==> src/rtl/pipe_pkg.sv <==
// Shared EX/MEM definitions: ALU opcodes, stage state encoding, payload layout
// and the overflow-trap opcode classifier.
package pipe_pkg;

  localparam logic [3:0] ALU_AND = 4'b0000;
  localparam logic [3:0] ALU_OR  = 4'b0001;
  localparam logic [3:0] ALU_ADD = 4'b0010;
  localparam logic [3:0] ALU_SUB = 4'b0110;
  localparam logic [3:0] ALU_MUL = 4'b1000;

  typedef enum logic [0:0] {
    PASS     = 1'b0,
    MUL_WAIT = 1'b1
  } stage_state_e;

  typedef struct packed {
    logic [31:0] alu_out;
    logic [31:0] store_data;
    logic [4:0]  rd;
    logic        reg_write;
    logic        mem_read;
    logic        mem_write;
    logic [31:0] pc_target;
  } ex_mem_payload_t;

  // Only signed arithmetic opcodes turn an ALU overflow into an exception.
  function automatic logic traps_on_overflow(input logic [3:0] ctl);
    logic hit;
    case (ctl)
      ALU_ADD: hit = 1'b1;
      ALU_SUB: hit = 1'b1;
      ALU_MUL: hit = 1'b1;
      default: hit = 1'b0;
    endcase
    return hit;
  endfunction

endpackage

==> src/rtl/ex_mem_stage_if.sv <==
// EX-side request, MEM-side register outputs and redirect/exception signals
// of the EX/MEM stage; slave is the stage view, master the environment view.
interface ex_mem_stage_if;
  logic        in_valid;
  logic        in_ready;
  logic [3:0]  alu_control;
  logic [31:0] alu_out;
  logic        zero;
  logic        overflow;
  logic [31:0] store_data;
  logic [4:0]  rd;
  logic        reg_write;
  logic        mem_read;
  logic        mem_write;
  logic        branch;
  logic [31:0] pc_plus4;
  logic [31:0] branch_target;
  logic        flush;
  logic        out_valid;
  logic        out_ready;
  logic [31:0] mem_alu_out;
  logic [31:0] mem_store_data;
  logic [4:0]  mem_rd;
  logic        mem_reg_write;
  logic        mem_mem_read;
  logic        mem_mem_write;
  logic        pc_src;
  logic [31:0] pc_target;
  logic        exc;
  logic [31:0] epc;

  modport slave (
    input  in_valid, alu_control, alu_out, zero, overflow, store_data, rd,
           reg_write, mem_read, mem_write, branch, pc_plus4, branch_target,
           flush, out_ready,
    output in_ready, out_valid, mem_alu_out, mem_store_data, mem_rd,
           mem_reg_write, mem_mem_read, mem_mem_write, pc_src, pc_target,
           exc, epc
  );

  modport master (
    output in_valid, alu_control, alu_out, zero, overflow, store_data, rd,
           reg_write, mem_read, mem_write, branch, pc_plus4, branch_target,
           flush, out_ready,
    input  in_ready, out_valid, mem_alu_out, mem_store_data, mem_rd,
           mem_reg_write, mem_mem_read, mem_mem_write, pc_src, pc_target,
           exc, epc
  );
endinterface

==> src/rtl/ex_mem_stage_reg.sv <==
// EX/MEM payload register: load wins over clear; clear drops valid and the
// redirect but leaves the payload fields untouched.
module ex_mem_reg
  import pipe_pkg::*;
(
  input  logic            clk,
  input  logic            rst,
  input  logic            load,
  input  logic            clear,
  input  ex_mem_payload_t d,
  input  logic            d_pc_src,
  output ex_mem_payload_t q,
  output logic            valid,
  output logic            pc_src
);

  // Payload, valid and redirect storage with load/clear/hold.
  always_ff @(posedge clk) begin
    if (!rst) begin
      q      <= '0;
      valid  <= 1'b0;
      pc_src <= 1'b0;
    end else if (load) begin
      q      <= d;
      valid  <= 1'b1;
      pc_src <= d_pc_src;
    end else if (clear) begin
      valid  <= 1'b0;
      pc_src <= 1'b0;
    end else begin
      q      <= q;
      valid  <= valid;
      pc_src <= pc_src;
    end
  end

endmodule

==> src/rtl/ex_mem_stage.sv <==
// EX/MEM pipeline stage: handshake FSM with multiply settle wait, precise
// overflow exception and branch redirect into the MEM-side register.
module ex_mem_stage
  import pipe_pkg::*;
#(
  parameter int MUL_LATENCY = 4
) (
  input logic           clk,
  input logic           rst,
  ex_mem_stage_if.slave bus
);

  localparam int CNT_W = (MUL_LATENCY > 2) ? $clog2(MUL_LATENCY) : 1;

  stage_state_e    state_r, state_next;
  logic [CNT_W-1:0] cnt_r, cnt_next;
  logic            ready_s, fire_s, space_s, is_mul_s, ovf_s, exc_r;
  logic [31:0]     epc_r;
  ex_mem_payload_t pay_d_s, pay_q_s;
  logic            out_valid_s, pc_src_s;

  assign space_s  = !out_valid_s | bus.out_ready;
  assign is_mul_s = (bus.alu_control == ALU_MUL);
  assign ovf_s    = bus.overflow & traps_on_overflow(bus.alu_control);
  assign fire_s   = bus.in_valid & ready_s;

  // Next state, settle counter and acceptance.
  always_comb begin
    state_next = state_r;
    cnt_next   = cnt_r;
    ready_s    = 1'b0;
    if (!rst || bus.flush) begin
      state_next = PASS;
      cnt_next   = '0;
    end else begin
      case (state_r)
        PASS: begin
          ready_s = space_s & !is_mul_s;
          if (bus.in_valid & is_mul_s & space_s) begin
            state_next = MUL_WAIT;
            cnt_next   = CNT_W'(MUL_LATENCY - 2);
          end else begin
            state_next = PASS;
          end
        end
        MUL_WAIT: begin
          if (cnt_r != '0) begin
            cnt_next = cnt_r - CNT_W'(1);
          end else begin
            ready_s = space_s;
            if (bus.in_valid & space_s) begin
              state_next = PASS;
            end else begin
              state_next = MUL_WAIT;
            end
          end
        end
        default: begin
          state_next = PASS;
          cnt_next   = '0;
        end
      endcase
    end
  end

  // State and counter registers.
  always_ff @(posedge clk) begin
    if (!rst) begin
      state_r <= PASS;
      cnt_r   <= '0;
    end else begin
      state_r <= state_next;
      cnt_r   <= cnt_next;
    end
  end

  // An overflowing arithmetic op enters MEM as a bubble with no side effects.
  always_comb begin
    pay_d_s.alu_out    = bus.alu_out;
    pay_d_s.store_data = bus.store_data;
    pay_d_s.rd         = bus.rd;
    pay_d_s.reg_write  = bus.reg_write & !ovf_s;
    pay_d_s.mem_read   = bus.mem_read & !ovf_s;
    pay_d_s.mem_write  = bus.mem_write & !ovf_s;
    pay_d_s.pc_target  = bus.branch_target;
  end

  ex_mem_reg u_reg (
    .clk      (clk),
    .rst      (rst),
    .load     (fire_s),
    .clear    (bus.flush | bus.out_ready),
    .d        (pay_d_s),
    .d_pc_src (bus.branch & bus.zero & !ovf_s),
    .q        (pay_q_s),
    .valid    (out_valid_s),
    .pc_src   (pc_src_s)
  );

  // Exception pulse and faulting PC capture.
  always_ff @(posedge clk) begin
    if (!rst) begin
      exc_r <= 1'b0;
      epc_r <= 32'd0;
    end else begin
      exc_r <= fire_s & ovf_s;
      if (fire_s & ovf_s) begin
        epc_r <= bus.pc_plus4 - 32'd4;
      end else begin
        epc_r <= epc_r;
      end
    end
  end

  assign bus.in_ready       = ready_s;
  assign bus.out_valid      = out_valid_s;
  assign bus.mem_alu_out    = pay_q_s.alu_out;
  assign bus.mem_store_data = pay_q_s.store_data;
  assign bus.mem_rd         = pay_q_s.rd;
  assign bus.mem_reg_write  = pay_q_s.reg_write;
  assign bus.mem_mem_read   = pay_q_s.mem_read;
  assign bus.mem_mem_write  = pay_q_s.mem_write;
  assign bus.pc_src         = pc_src_s;
  assign bus.pc_target      = pay_q_s.pc_target;
  assign bus.exc            = exc_r;
  assign bus.epc            = epc_r;

endmodule
==> src/flat_wrapper.sv <==
// flat-port wrapper written by rule: the top's interface ports become plain ports
module ex_mem_stage_flat import pipe_pkg::*;
#(
  parameter int MUL_LATENCY = 4
)
  (clk, rst, bus_in_valid, bus_alu_control, bus_alu_out, bus_zero, bus_overflow, bus_store_data, bus_rd, bus_reg_write, bus_mem_read, bus_mem_write, bus_branch, bus_pc_plus4, bus_branch_target, bus_flush, bus_out_ready, bus_in_ready, bus_out_valid, bus_mem_alu_out, bus_mem_store_data, bus_mem_rd, bus_mem_reg_write, bus_mem_mem_read, bus_mem_mem_write, bus_pc_src, bus_pc_target, bus_exc, bus_epc);
  ex_mem_stage_if bus_i ();
  input logic clk;
  input logic rst;
  input wire logic [$bits(bus_i.in_valid)-1:0] bus_in_valid;
  input wire logic [$bits(bus_i.alu_control)-1:0] bus_alu_control;
  input wire logic [$bits(bus_i.alu_out)-1:0] bus_alu_out;
  input wire logic [$bits(bus_i.zero)-1:0] bus_zero;
  input wire logic [$bits(bus_i.overflow)-1:0] bus_overflow;
  input wire logic [$bits(bus_i.store_data)-1:0] bus_store_data;
  input wire logic [$bits(bus_i.rd)-1:0] bus_rd;
  input wire logic [$bits(bus_i.reg_write)-1:0] bus_reg_write;
  input wire logic [$bits(bus_i.mem_read)-1:0] bus_mem_read;
  input wire logic [$bits(bus_i.mem_write)-1:0] bus_mem_write;
  input wire logic [$bits(bus_i.branch)-1:0] bus_branch;
  input wire logic [$bits(bus_i.pc_plus4)-1:0] bus_pc_plus4;
  input wire logic [$bits(bus_i.branch_target)-1:0] bus_branch_target;
  input wire logic [$bits(bus_i.flush)-1:0] bus_flush;
  input wire logic [$bits(bus_i.out_ready)-1:0] bus_out_ready;
  output wire logic [$bits(bus_i.in_ready)-1:0] bus_in_ready;
  output wire logic [$bits(bus_i.out_valid)-1:0] bus_out_valid;
  output wire logic [$bits(bus_i.mem_alu_out)-1:0] bus_mem_alu_out;
  output wire logic [$bits(bus_i.mem_store_data)-1:0] bus_mem_store_data;
  output wire logic [$bits(bus_i.mem_rd)-1:0] bus_mem_rd;
  output wire logic [$bits(bus_i.mem_reg_write)-1:0] bus_mem_reg_write;
  output wire logic [$bits(bus_i.mem_mem_read)-1:0] bus_mem_mem_read;
  output wire logic [$bits(bus_i.mem_mem_write)-1:0] bus_mem_mem_write;
  output wire logic [$bits(bus_i.pc_src)-1:0] bus_pc_src;
  output wire logic [$bits(bus_i.pc_target)-1:0] bus_pc_target;
  output wire logic [$bits(bus_i.exc)-1:0] bus_exc;
  output wire logic [$bits(bus_i.epc)-1:0] bus_epc;
  assign bus_i.in_valid = bus_in_valid;
  assign bus_i.alu_control = bus_alu_control;
  assign bus_i.alu_out = bus_alu_out;
  assign bus_i.zero = bus_zero;
  assign bus_i.overflow = bus_overflow;
  assign bus_i.store_data = bus_store_data;
  assign bus_i.rd = bus_rd;
  assign bus_i.reg_write = bus_reg_write;
  assign bus_i.mem_read = bus_mem_read;
  assign bus_i.mem_write = bus_mem_write;
  assign bus_i.branch = bus_branch;
  assign bus_i.pc_plus4 = bus_pc_plus4;
  assign bus_i.branch_target = bus_branch_target;
  assign bus_i.flush = bus_flush;
  assign bus_i.out_ready = bus_out_ready;
  assign bus_in_ready = bus_i.in_ready;
  assign bus_out_valid = bus_i.out_valid;
  assign bus_mem_alu_out = bus_i.mem_alu_out;
  assign bus_mem_store_data = bus_i.mem_store_data;
  assign bus_mem_rd = bus_i.mem_rd;
  assign bus_mem_reg_write = bus_i.mem_reg_write;
  assign bus_mem_mem_read = bus_i.mem_mem_read;
  assign bus_mem_mem_write = bus_i.mem_mem_write;
  assign bus_pc_src = bus_i.pc_src;
  assign bus_pc_target = bus_i.pc_target;
  assign bus_exc = bus_i.exc;
  assign bus_epc = bus_i.epc;
  ex_mem_stage #(.MUL_LATENCY(MUL_LATENCY)) u_core (.clk(clk), .rst(rst), .bus(bus_i));
endmodule
==> config.mk <==
export PLATFORM = asap7
export DESIGN_NAME = ex_mem_stage_flat
export DESIGN_NICKNAME = d
export VERILOG_FILES = /design/src/rtl/pipe_pkg.sv /design/src/rtl/ex_mem_stage_if.sv /design/src/rtl/ex_mem_stage_reg.sv /design/src/rtl/ex_mem_stage.sv /design/src/flat_wrapper.sv
export SDC_FILE = /design/constraint.sdc
export NUM_CORES = 1
export LEC_CHECK = 0
export CORE_AREA = 2 2 16.3 16.5
export CORNER = BC
export CTS_BUF_LIST = BUFx4_ASAP7_75t_R BUFx8_ASAP7_75t_R
export CTS_CLUSTER_DIAMETER = 8
export DETAILED_ROUTE_END_ITERATION = 16
export DIE_AREA = 0 0 18.3 18.5
export DONT_BUFFER_PORTS = 1
export GPL_TIMING_DRIVEN = 0
export PLACE_DENSITY = 0.69
export SYNTH_ARGS = -nofsm -noshare
export SYNTH_HDL_FRONTEND = slang
export SYNTH_SLANG_ARGS = --single-unit
==> constraint.sdc <==
# times in ps, capacitances in fF
create_clock -name clk -period 330 [get_ports clk]
set_clock_uncertainty 20 [all_clocks]
set_input_delay 16.5 -clock clk [delete_from_list [all_inputs] [get_ports clk]]
set_output_delay 16.5 -clock clk [all_outputs]
set_load 2 [all_outputs]
### Yosys cells after proc, flatten, opt, wreduce, memory -nomap -nowiden

Cells that the tools add are included.

* equality and inequality tests: 5
* $add $sub $neg: 2
* bitwise logic cells: 16
* multiplexer cells: 14
* reductions and logical operators: 10

Operators by type and width (count)
* $sub 32x3->32 const B: 1
* $and 1x1->1: 12
* $mux 1: 9
* $eq 4x2->1 const B: 1
* $eq 4x3->1 const B: 1
* $eq 4x4->1 const B: 1
* $logic_not 1->1: 4
* $mux 2: 2
* $pmux 1 s2: 2
* $pmux 2 s2: 1
* $reduce_bool 2->1: 2
* $reduce_or 3->1: 1
* $ne 2x1->1 const B: 1
* $ne 2x2->1 const B: 1
* $not 1->1: 2
* $or 1x1->1: 2
* $reduce_and 2->1: 1
* $reduce_or 2->1: 1
* $sub 2x1->2 const B: 1
* $logic_or 1x1->1: 1

* input bits: 148
* flip-flop bits (word level): 142
* logic and storage cells: 60
* output and inout bits: 140

### Logic depth before layout (Yosys ltp)

Gate-level depths: netlist (run 1).

* depth in word-level cells: 7
* mapped depth: 8
* gate-level depth less buffers: 6

### Modules after synthesis

From an unflattened synthesis (run 1), not the netlist that was laid out.

* cell total of the unflattened synthesis: 839
* area total of the unflattened synthesis: 104.116 um2

By module, submodules not included
* ex_mem_reg: cells an instance 566, area each 72.054 um2, instances 1, sequential area each 30.910 um2
* ex_mem_stage: cells an instance 273, area each 32.061 um2, instances 1, sequential area each 10.498 um2

### Least setup slack after synthesis (run 1)

Ideal clock, no wire load.

* path kind: reg2reg
* start point: reg u_core.state_r
* end point: reg u_core.epc_r[24], in the netlist u_core.bus.epc[24]
* path slack: 109.6 ps
* arrival time: 185.4 ps
* path buffers: 2
* stages on the path, launching flop included: 8
* clock period less this slack: 220.4 ps
* setup time: 15.0 ps
* required time: 295.0 ps
* path through: DFFHQNx1 -> INVx1 -> OR5x1 -> NAND3x1 -> BUFx2 -> BUFx2 -> AO211x2 -> OA22x2

* word-level cells in the longest chain between the ends: 5

Ends and longest elaborated chain
* from (decl): RTL line ex_mem_stage.sv:15 `stage_state_e state_r, state_next;`
* from (signal assigned): RTL line ex_mem_stage.sv:72 `state_r <= state_next;`
* $not 1->1: RTL line ex_mem_stage.sv:36 `case (state_r)`
* $pmux 1 s2 *: RTL line ex_mem_stage.sv:36
* $mux 1 *: RTL line ex_mem_stage.sv:32 `if (!rst || bus.flush) begin`
* $and 1x1->1 *: RTL line ex_mem_stage.sv:25 `assign fire_s = bus.in_valid & ready_s;`
* $and 1x1->1 *: RTL line ex_mem_stage.sv:107 `if (fire_s & ovf_s) begin`
* to (signal assigned): RTL line ex_mem_stage.sv:108 `epc_r <= bus.pc_plus4 - 32'd4;`
* to (signal assigned): RTL line ex_mem_stage.sv:110 `epc_r <= epc_r;`
* to (decl): RTL line ex_mem_stage.sv:18 `logic [31:0] epc_r;`

Mark *: on every way between the ends. The rest lies on a longest branch, timed or not.
A chain may end at the register's enable or synchronous reset.

### Worst setup path in the final report (run 1)

* start point: reg u_core.u_reg.valid
* end point: reg u_core.u_reg.q[25] (netlist bit)

* word-level cells in the longest chain between the ends: 6
* elaborated cells between the ends (all ways): 7
* classes of those cells: mux: 3; bitwise: 3; reduce/logical: 1

Ends and longest elaborated chain
* from (decl): RTL line ex_mem_stage_reg.sv:13 `output logic valid,`
* from (signal assigned): RTL line ex_mem_stage_reg.sv:32 `valid <= valid;`
* $logic_not 1->1 *: RTL line ex_mem_stage.sv:22 `assign space_s = !out_valid_s | bus.out_ready;`
* $or 1x1->1 *: RTL line ex_mem_stage.sv:22
* $mux 1 or $and 1x1->1 (tied branches): RTL line ex_mem_stage.sv:47, ex_mem_stage.sv:38
* $pmux 1 s2 *: RTL line ex_mem_stage.sv:36
* $mux 1 *: RTL line ex_mem_stage.sv:32
* $and 1x1->1 *: RTL line ex_mem_stage.sv:25
* to (signal assigned): RTL line ex_mem_stage_reg.sv:31 `q <= q;`
* to (decl): RTL line ex_mem_stage_reg.sv:12 `output ex_mem_payload_t q,`

Marks and branches as above.

==> impl_metrics.tcl, run 1 <==
set metrics [dict create \
    synth_top_area_share_pct 46.28 \
    wl_per_cell_um 2.320 \
    cts_made_buffers 17 \
    fin_crit_ps 276.7 \
    grt_max_degree 17 \
    setup-violations-final 0 \
    start_kind "flip-flop" \
    async_flop_share_pct 0 \
    drtIter0Drc 145 \
    path_max_fanout 10 \
    leakage_uw 0.08391 \
    detail_route.vias_per_cell 6.588 \
    hold_viol 114 \
    numPortBuffers 0 \
    ctsHoldBuffers 176 \
    sw_frac_of_total_pct 25.14 \
    cts_resized 0 \
    cp.required_ps 360 \
    slew_violations 0 \
    vias 8274 \
    post-cts-setup-buffers 0 \
    root_buffer "BUFx4" \
    cts_buffer_depth 2 \
    grt_pass1_vias 6715 \
    combPwrFrac_pct 15.9 \
    drv_cap 0 \
    nets 1285 \
    dpl.hpwl_um 1982 \
    slew_headroom_pct 86.05 \
    whs_ps -37.28 \
    netlist_area_um2 89.48 \
    initial_core_util_pct 44.03 \
    syn_avg_cell_area_um2 0.1222 \
    synth_cells 732 \
    die-area_um2 338.6 \
    peakVddDrop_v 0.004314 \
    htreeDepth 4 \
    fp-row-count 53 \
    failed_checks "negative hold slack" \
    p_per_area_nw_per_um2 12060 \
    endpoint_kind "flip-flop" \
    die_x_um 18.30 \
    syn-num-nets 880 \
    yosysTopAreaCell "DFFHQNx1" \
    grt_use_total_pct 9.117 \
    power_frac_clock_pct 37.9 \
    rsz0062_at_grt "no" \
    status "complete, but fails checks" \
    clk_latency_ps 58 \
    post-route-period-util_pct 83.85 \
    fin_ws_ps 53.30 \
    dp_slack_ps 81.26 \
    grt_pass1_wl_um 3837 \
    p_int_uw 1131 \
    drive_gt1_share_pct 46.96 \
    tns_ps 0 \
    die_h_um 18.50 \
    synth-main-ff-cell "DFFHQNx1" \
    coreArea_um2 203.2 \
    area_growth_pct 40.04 \
    ys_warn_count 1 \
    cts.sinks 142 \
    synthDistinctLibCells 35 \
    synth_area_leaders "DFFHQNx1 46%, AO21x1 12%, AND3x1 12%, INVx1 7.4%, BUFx2 3.7%" \
    p_seq_share_pct 46.2 \
    drc 0 \
    yosysSeqAreaShare_pct 46.28 \
    ioPinCount 288 \
    antenna_cells 0 \
    netSwitchingPower_uw 379.8 \
    synth.most_common_cell "INVx1" \
    hp-class "in2reg" \
    cp.arrival_ps 307 \
    routed_wl_um 2914 \
    place.gp.congestion 0.5643 \
    path_class "reg2reg" \
    cts_tree "done" \
    first_pass_iters 4 \
    ant_nets 0 \
    gr-total-overflow 0 \
    synth_seq_cells 142 \
    clk_pin_slew_ps 14 \
    tightest_slew_ps 44.66 \
    final_util_pct 61.65 \
    max_freq_ghz 3.614 \
    synth_commonest_cells "151 x INVx1, 142 x DFFHQNx1, 123 x AO21x1" \
]
-- kinds of logic after synthesis --
group                  synth area share (%)
XOR/XNOR                              2.721
AND/OR/NAND/NOR                       21.07
AO/OA/AOI/OAI                         18.20
buffers and inverters                 11.73
flip-flops                            46.28
-- power by group through the flow --
stage	logic, uW	clock network [uW]	registers (uW)
after floorplan	121	0	717
after detailed placement	139	0	717
after global placement	138	0	717
final	241	573	697
after CTS	186	579	697
after global routing	250	596	698
-- metrics by stage --
step                std cells  area, um^2  total power (uW)
floorplan                 732       89.48             837.9
global placement          838       92.57             855.3
detailed placement        838       92.57             855.9
CTS                      1046       110.0              1462
global route             1256       125.3              1544
finish                   1256       125.3              1511
-- state kept, by name, summed over array words and instances, names as in the netlist --
name                 flops
u_core.cnt_r             2
u_core.u_reg.pc_src      1
u_core.state_r           1
u_core.u_reg.valid       1
u_core.u_reg.q         104
u_core.bus.epc          32
u_core.bus.exc           1
-- layer usage --
layer  track usage [%]  routed length (um)  vias up
M1                   -                   -     3191
M2               17.27                 946     4242
M3               16.75                1317      624
M4               5.830                 381      217
M5               5.340                 269        0
M6                   0                   0        0
M7                   0                   0        -
-- layout by cell type (no fill, tap or decap), types with 2 or more instances in the layout --
master	n
INVx4	3
OA21x2	7
BUFx6f	2
BUFx8	20
OR4x2	3
AND4x1	3
AOI211x1	2
OAI21x1	7
NOR3x1	2
AND2x2	16
BUFx3	3
OR3x1	17
OA22x2	2
DFFHQNx1	142
AO21x1	123
OR5x1	3
OR2x2	9
INVx1	151
NAND2x1	14
INVx2	2
AND3x1	122
AOI22x1	5
BUFx4	4
XNOR2x1	2
OR3x2	3
BUFx2	431
XNOR2x2	11
OR4x1	9
AOI21x1	3
XOR2x2	2
AOI221x1	2
INVx3	2
NOR2x1	2
OA211x2	14
-- critical path: stages, from the launching register on --
cell      delay, ps
DFFHQNx1         40
OR2x2            18
BUFx2            17
AND2x2           20
AND3x1           19
BUFx3            20
BUFx2            28
BUFx2            28
AO21x1           18
BUFx2            13
BUFx2            12
BUFx2            12
-- worst paths after layout --
kind                            cells past startpoint                 end  slack [ps]                   from
worst max register to register                     11  u_core.u_reg.q[25]          53     u_core.u_reg.valid
worst min-delay path                                3  u_core.u_reg.q[16]         -37  bus_branch_target[16]
worst min register to register                      2  u_core.bus.epc[12]          34     u_core.bus.epc[12]
worst max-delay path                               11  u_core.u_reg.q[25]          53     u_core.u_reg.valid
-- cell type report --
type	instances	area, um^2
plain buffers	50	3.835
clock buffers	24	3.907
clock inverters	8	0.6853
fillers	1008	77.93
inverters	152	6.663
multi-input cells	388	37.57
flip-flops and latches	142	41.41
well taps	106	3.091
repair buffers	386	28.14
(Power assumes the default switching activity.)
==> run 2, diff against run 1 <==
Settings changed: PLACE_DENSITY 0.69 to 0.71.
Clock period 330 ps to 220 ps, I/O delays scaled along.
==> run 2 against run 1 <==
- the flow finishes with violations (negative hold slack, negative setup slack)
- die area unchanged
- critical path depth fell by 4
- power is 49% higher
- worst setup slack got worse by 54 ps
- cell area is 0.97% higher
- largest power group unchanged
==> impl_metrics.tcl, run 2 (same netlist as run 1, synthesis figures left out) <==
set metrics [dict create \
    root_buffer "BUFx4" \
    clk_latency_ps 58 \
    gr-total-overflow 0 \
    cp.required_ps 249 \
    slew_violations 0 \
    p_per_area_nw_per_um2 17790 \
    grt_use_total_pct 9.144 \
    rr_worst_depth 7 \
    grt_max_degree 17 \
    die_x_um 18.30 \
    final_cell_mix "409 x BUFx2, 151 x INVx1, 142 x DFFHQNx1" \
    path_max_fanout 10 \
    wl_per_cell_um 2.408 \
    tightest_slew_ps 46.55 \
    drc 0 \
    leakage_uw 0.08327 \
    tns_ps -0.3304 \
    ioPinCount 288 \
    cts_buffer_depth 2 \
    fin_crit_ps 220.2 \
    cp.arrival_ps 249 \
    routed_wl_um 3036 \
    r2r-start "u_core.state_r" \
    hold_viol 141 \
    crit_family "simple AND/OR/NAND/NOR gates" \
    path_class "reg2reg" \
    grt_pass1_wl_um 3884 \
    max_freq_ghz 4.541 \
    htreeDepth 4 \
    cts_made_buffers 17 \
    hold_path_startpoint "bus_branch" \
    slew_headroom_pct 85.45 \
    r2r-end "u_core.u_reg.q[28]" \
    post-route-period-util_pct 100.1 \
    hold_depth 3 \
    whs_ps -45.30 \
    setup-violations-final 2 \
    grt_pass1_vias 6727 \
    layout_commonest_cell "BUFx2" \
    numPortBuffers 0 \
    status "complete, but fails checks" \
    die-area_um2 338.6 \
    coreArea_um2 203.2 \
    place.gp.congestion 0.5705 \
    slowest_delay_ps 40 \
    slowest_stage "DFFHQNx1" \
    peakVddDrop_v 0.006583 \
    fp-row-count 53 \
    first_pass_iters 4 \
    drtIter0Drc 117 \
    cp.buffers_inverters 3 \
    whs_endpoint "u_core.u_reg.pc_src" \
    initial_core_util_pct 44.03 \
    area_growth_pct 41.39 \
    largest_register_ffs 104 \
    dpl.hpwl_um 1979 \
    start_kind "flip-flop" \
    regMostFlops "u_core.u_reg.q" \
    die_h_um 18.50 \
    cts_tree "done" \
    ff2ff_setup_slack_ps -0.2 \
    ant_nets 0 \
    nets 1290 \
    detail_route.vias_per_cell 6.620 \
    worst_path_most_repeated_cell "BUFx3" \
    hp-class "in2reg" \
    antenna_cells 0 \
    cts.sinks 142 \
    p_total_uw 2251 \
    failed_checks "negative hold slack, negative setup slack" \
    crit_path_cell_trace "INVx1 -> OR5x1 -> NAND3x1 -> BUFx3 -> BUFx3 -> AND3x1 -> AO21x1" \
    drv_cap 0 \
    fin_ws_ps -0.2320 \
    drive_gt1_share_pct 47.27 \
    endpoint_kind "flip-flop" \
    vias 8348 \
    clk_pin_slew_ps 13 \
    rsz0062_at_grt "yes" \
]
==> run 2: cell types whose count changed in the layout (fill, tap and decap cells not counted), sizes merged <==
cell  before  now
INV      160  165
==> run 2: worst max path at each step <==
stage                         from                 end  slack, ps  cells past startpoint
floorplan           u_core.state_r  u_core.u_reg.q[32]       -0.4                      7
global placement    u_core.state_r  u_core.bus.epc[24]        -23                      7
detailed placement  u_core.state_r  u_core.bus.epc[24]        -25                      7
CTS                 u_core.state_r  u_core.bus.epc[24]         -2                      7
global route        u_core.state_r  u_core.u_reg.q[37]         -4                      7
finish              u_core.state_r  u_core.u_reg.q[28]       -0.2                      7
==> run 2: tightest hold or removal path, stage by stage <==
cell and delay (ps):
BUFx2 11, AND4x1 10, AO21x1 12
==> run 2: area by class of cell <==
| class | count | area [um^2] |
|---|---|---|
| Timing Repair Buffer | 392 | 28.64 |
| Tap cell | 106 | 3.091 |
| Clock buffer | 19 | 3.251 |
| Fill cell | 892 | 76.72 |
| Clock inverter | 13 | 1.094 |
| Inverter | 152 | 6.678 |
| Multi-Input combinational cell | 388 | 37.59 |
| Sequential cell | 142 | 41.41 |
| Buffer | 49 | 4.768 |
==> run 2: routing by layer <==
layer  global-route usage [%]  routed length, um  vias up
M3                      17.36               1411      745
M1                          -                  -     3200
M6                          0                  0        0
M5                      4.381                248        0
M7                          0                  0        -
M4                      5.488                413      197
M2                      17.83                962     4206
==> run 2: power by group <==
| part | total, uW | switching [uW] | internal (uW) |
|---|---|---|---|
| Clock | 822 | 406 | 415 |
| Combinational | 383 | 182 | 201 |
| Sequential | 1050 | 12.9 | 1030 |
| Total | 2250 | 602 | 1650 |
==> run 2: repair_timing <==
item / in CTS / in global routing
pin swaps: 1 / 2
endpoints found under the hold margin: 142 / 141
hold buffers: 175 / 213
setup endpoints to repair: 134 / 118
gates resized for setup: 20 / 25
setup buffers: 3 / 1
==> run 2: stage by stage <==
| step | std cells | util [%] | hold WS, ps | instance area (um^2) | setup slack [ps] |
|---|---|---|---|---|---|
| final | 1261 | 62.25 | -45.30 | 126.5 | -0.2320 |
| after CTS | 1047 | 54.24 | -59.70 | 110.2 | -2.049 |
| after floorplan | 732 | - | -13.03 | 89.49 | -0.3866 |
| after global routing | 1261 | 62.25 | -48.61 | 126.5 | -4.458 |
| after global placement | 838 | 45.56 | -12.37 | 92.58 | -22.51 |
| after detailed placement | 838 | 45.56 | -12.31 | 92.58 | -24.90 |
==> run 3, diff against run 2 <==
Settings changed: CORE_AREA 2 2 16.3 16.5 to 1 1 15.3 15.5, DIE_AREA 0 0 18.3 18.5 to 0 0 16.3 16.5, PLACE_DENSITY 0.71 to 0.69.
==> run 3 against run 2 <==
- the flow still finishes with violations (negative hold slack, negative setup slack)
- critical path depth increased by 2
- cell count hardly changed
- hold slack better by 2.4 ps
- routed wire length is 9.0% lower
- count of clock-buffer cells in the layout rose by 4
- die area fell by 21%
- register-to-register slack lost 2 ps
- via count is 0.55% higher
- fmax down 0.80%
- critical endpoint is now u_core.bus.epc[11]
==> impl_metrics.tcl, run 3 (same netlist as run 1, synthesis figures left out) <==
set metrics [dict create \
    fin_ws_ps -2.007 \
    die_x_um 16.30 \
    gr-total-overflow 0 \
    post_dp_cell_area_um2 92.58 \
    grt_use_total_pct 10.35 \
    final_cell_mix "404 x BUFx2, 151 x INVx1, 142 x DFFHQNx1" \
    combPwrFrac_pct 17.3 \
    routed_wl_um 2762 \
    start_kind "flip-flop" \
    rsz0062_at_grt "yes" \
    post-route-period-util_pct 100.9 \
    htreeDepth 4 \
    final_util_pct 62.46 \
    ant_nets 0 \
    cts_made_buffers 17 \
    fin_crit_ps 222.0 \
    wl_per_cell_um 2.189 \
    fp-row-count 53 \
    status "complete, but fails checks" \
    slowest_delay_ps 40 \
    drc 0 \
    path_class "reg2reg" \
    clk_latency_ps 58 \
    p_int_uw 1677 \
    power_frac_clock_pct 35.9 \
    drtIter0Drc 173 \
    initial_core_util_pct 43.86 \
    cts_tree "done" \
    coreArea_um2 204.0 \
    cts_buffer_depth 2 \
    p_seq_share_pct 46.8 \
    p_per_area_nw_per_um2 17550 \
    clk_pin_slew_ps 13 \
    leakage_uw 0.08504 \
    fill_cells 964 \
    die_h_um 16.50 \
    hold_viol 141 \
    layout_commonest_cell "BUFx2" \
    antenna_cells 0 \
    grt_max_degree 20 \
    final_cells 1262 \
    tightest_slew_ps 46.89 \
    place.gp.congestion 0.5718 \
    die-area_um2 269.0 \
    wl_m4_um 395 \
    wl_m2_um 865 \
    endpoint_kind "flip-flop" \
    setup-violations-final 5 \
    cts.sinks 142 \
    root_buffer "BUFx4" \
    tns_ps -4.387 \
    failed_checks "negative hold slack, negative setup slack" \
    numPortBuffers 0 \
    grt_pass1_wl_um 3483 \
    dr_wl_m3_um 1313 \
    max_freq_ghz 4.504 \
    whs_ps -42.85 \
    largest_register_ffs 104 \
    detail_route.vias_per_cell 6.651 \
    first_pass_iters 4 \
    vias 8394 \
    slew_violations 0 \
    cp.arrival_ps 256 \
    design_area_um2 127.4 \
    nets 1294 \
    cp.required_ps 254 \
    area_growth_pct 42.40 \
    sw_frac_of_total_pct 24.99 \
    path_max_fanout 6 \
    p_total_uw 2236 \
    slowest_stage "DFFHQNx1" \
    grt_pass1_vias 6824 \
    slew_headroom_pct 85.35 \
    crit_path_cell_trace "INVx1 -> OR5x1 -> BUFx3 -> AND3x1 -> BUFx6f -> NAND2x2 -> INVx3 -> BUFx6f -> OA211x2" \
    netSwitchingPower_uw 559.0 \
    drive_gt1_share_pct 47.32 \
    dpl.hpwl_um 1708 \
    drv_cap 0 \
    regMostFlops "u_core.u_reg.q" \
    dp.cells 838 \
    hp-class "in2reg" \
    peakVddDrop_v 0.006983 \
    worst_path_most_repeated_cell "BUFx6f" \
    ioPinCount 288 \
]
run 3: changes by cell type in the layout (fill, tap and decap cells not counted), sizes merged:
cell / before / now
BUF: 460 / 468
INV: 165 / 158
run 3: routing by layer:
metal  vias to the layer above  share of wire (%)  global-route usage, %
M5                           0                6.8                  3.938
M7                           -                  0                      0
M1                        3207                  -                      -
M6                           0                  0                      0
M3                         750                 48                  19.96
M2                        4247                 31                  21.36
M4                         190                 14                  5.701
run 3: stage by stage:
stage	worst slack (ps)	hold WS (ps)
2_1_floorplan	-0.3866	-13.03
6_report	-2.007	-42.85
4_1_cts	-2.142	-58.45
3_3_place_gp	-20.72	-12.52
3_5_place_dp	-21.90	-12.45
5_1_grt	-6.721	-46.18
run 3: critical path, delay by kind of cell (launching register included):
kind / cells / cell delay [ps]
simple gates: 3 / 66
flops: 1 / 40
compound gates: 1 / 22
buf+inv: 5 / 68
run 3: final timing paths:
check / from / end / slack [ps] / cells after the start
worst max-delay path: u_core.state_r / u_core.bus.epc[11] / -2 / 9
worst min-delay path: bus_branch / u_core.u_reg.pc_src / -43 / 3
worst min register to register: u_core.bus.epc[12] / u_core.bus.epc[12] / 21 / 1
worst max register to register: u_core.state_r / u_core.bus.epc[11] / -2 / 9
run 3: power by group through the flow:
stage / registers (uW) / clock network (uW) / logic [uW]
global placement: 1080 / 0 / 205
finish: 1050 / 802 / 387
global route: 1050 / 834 / 401
floorplan: 1080 / 0 / 182
detailed placement: 1080 / 0 / 206
CTS: 1050 / 808 / 289
run 3: final cells by class:
class | instances | area [um^2] | share of cell area (%)
Clock buffer | 23 | 3.660 | 2.872
Clock inverter | 6 | 0.4666 | 0.3662
Tap cell | 106 | 3.091 | 2.426
Buffer | 49 | 5.336 | 4.188
Multi-Input combinational cell | 388 | 37.59 | 29.50
Timing Repair Buffer | 396 | 29.19 | 22.91
Sequential cell | 142 | 41.41 | 32.50
Inverter | 152 | 6.678 | 5.241
run 3: what timing repair did:
action                                  in CTS  in global routing
endpoints found under the setup margin     133                124
setup buffers                                2                  6
endpoints found under the hold margin      142                142
pin swaps                                    3                  6
hold buffers                               175                211
gates cloned                                 0                  2
gates resized for setup                     22                 45
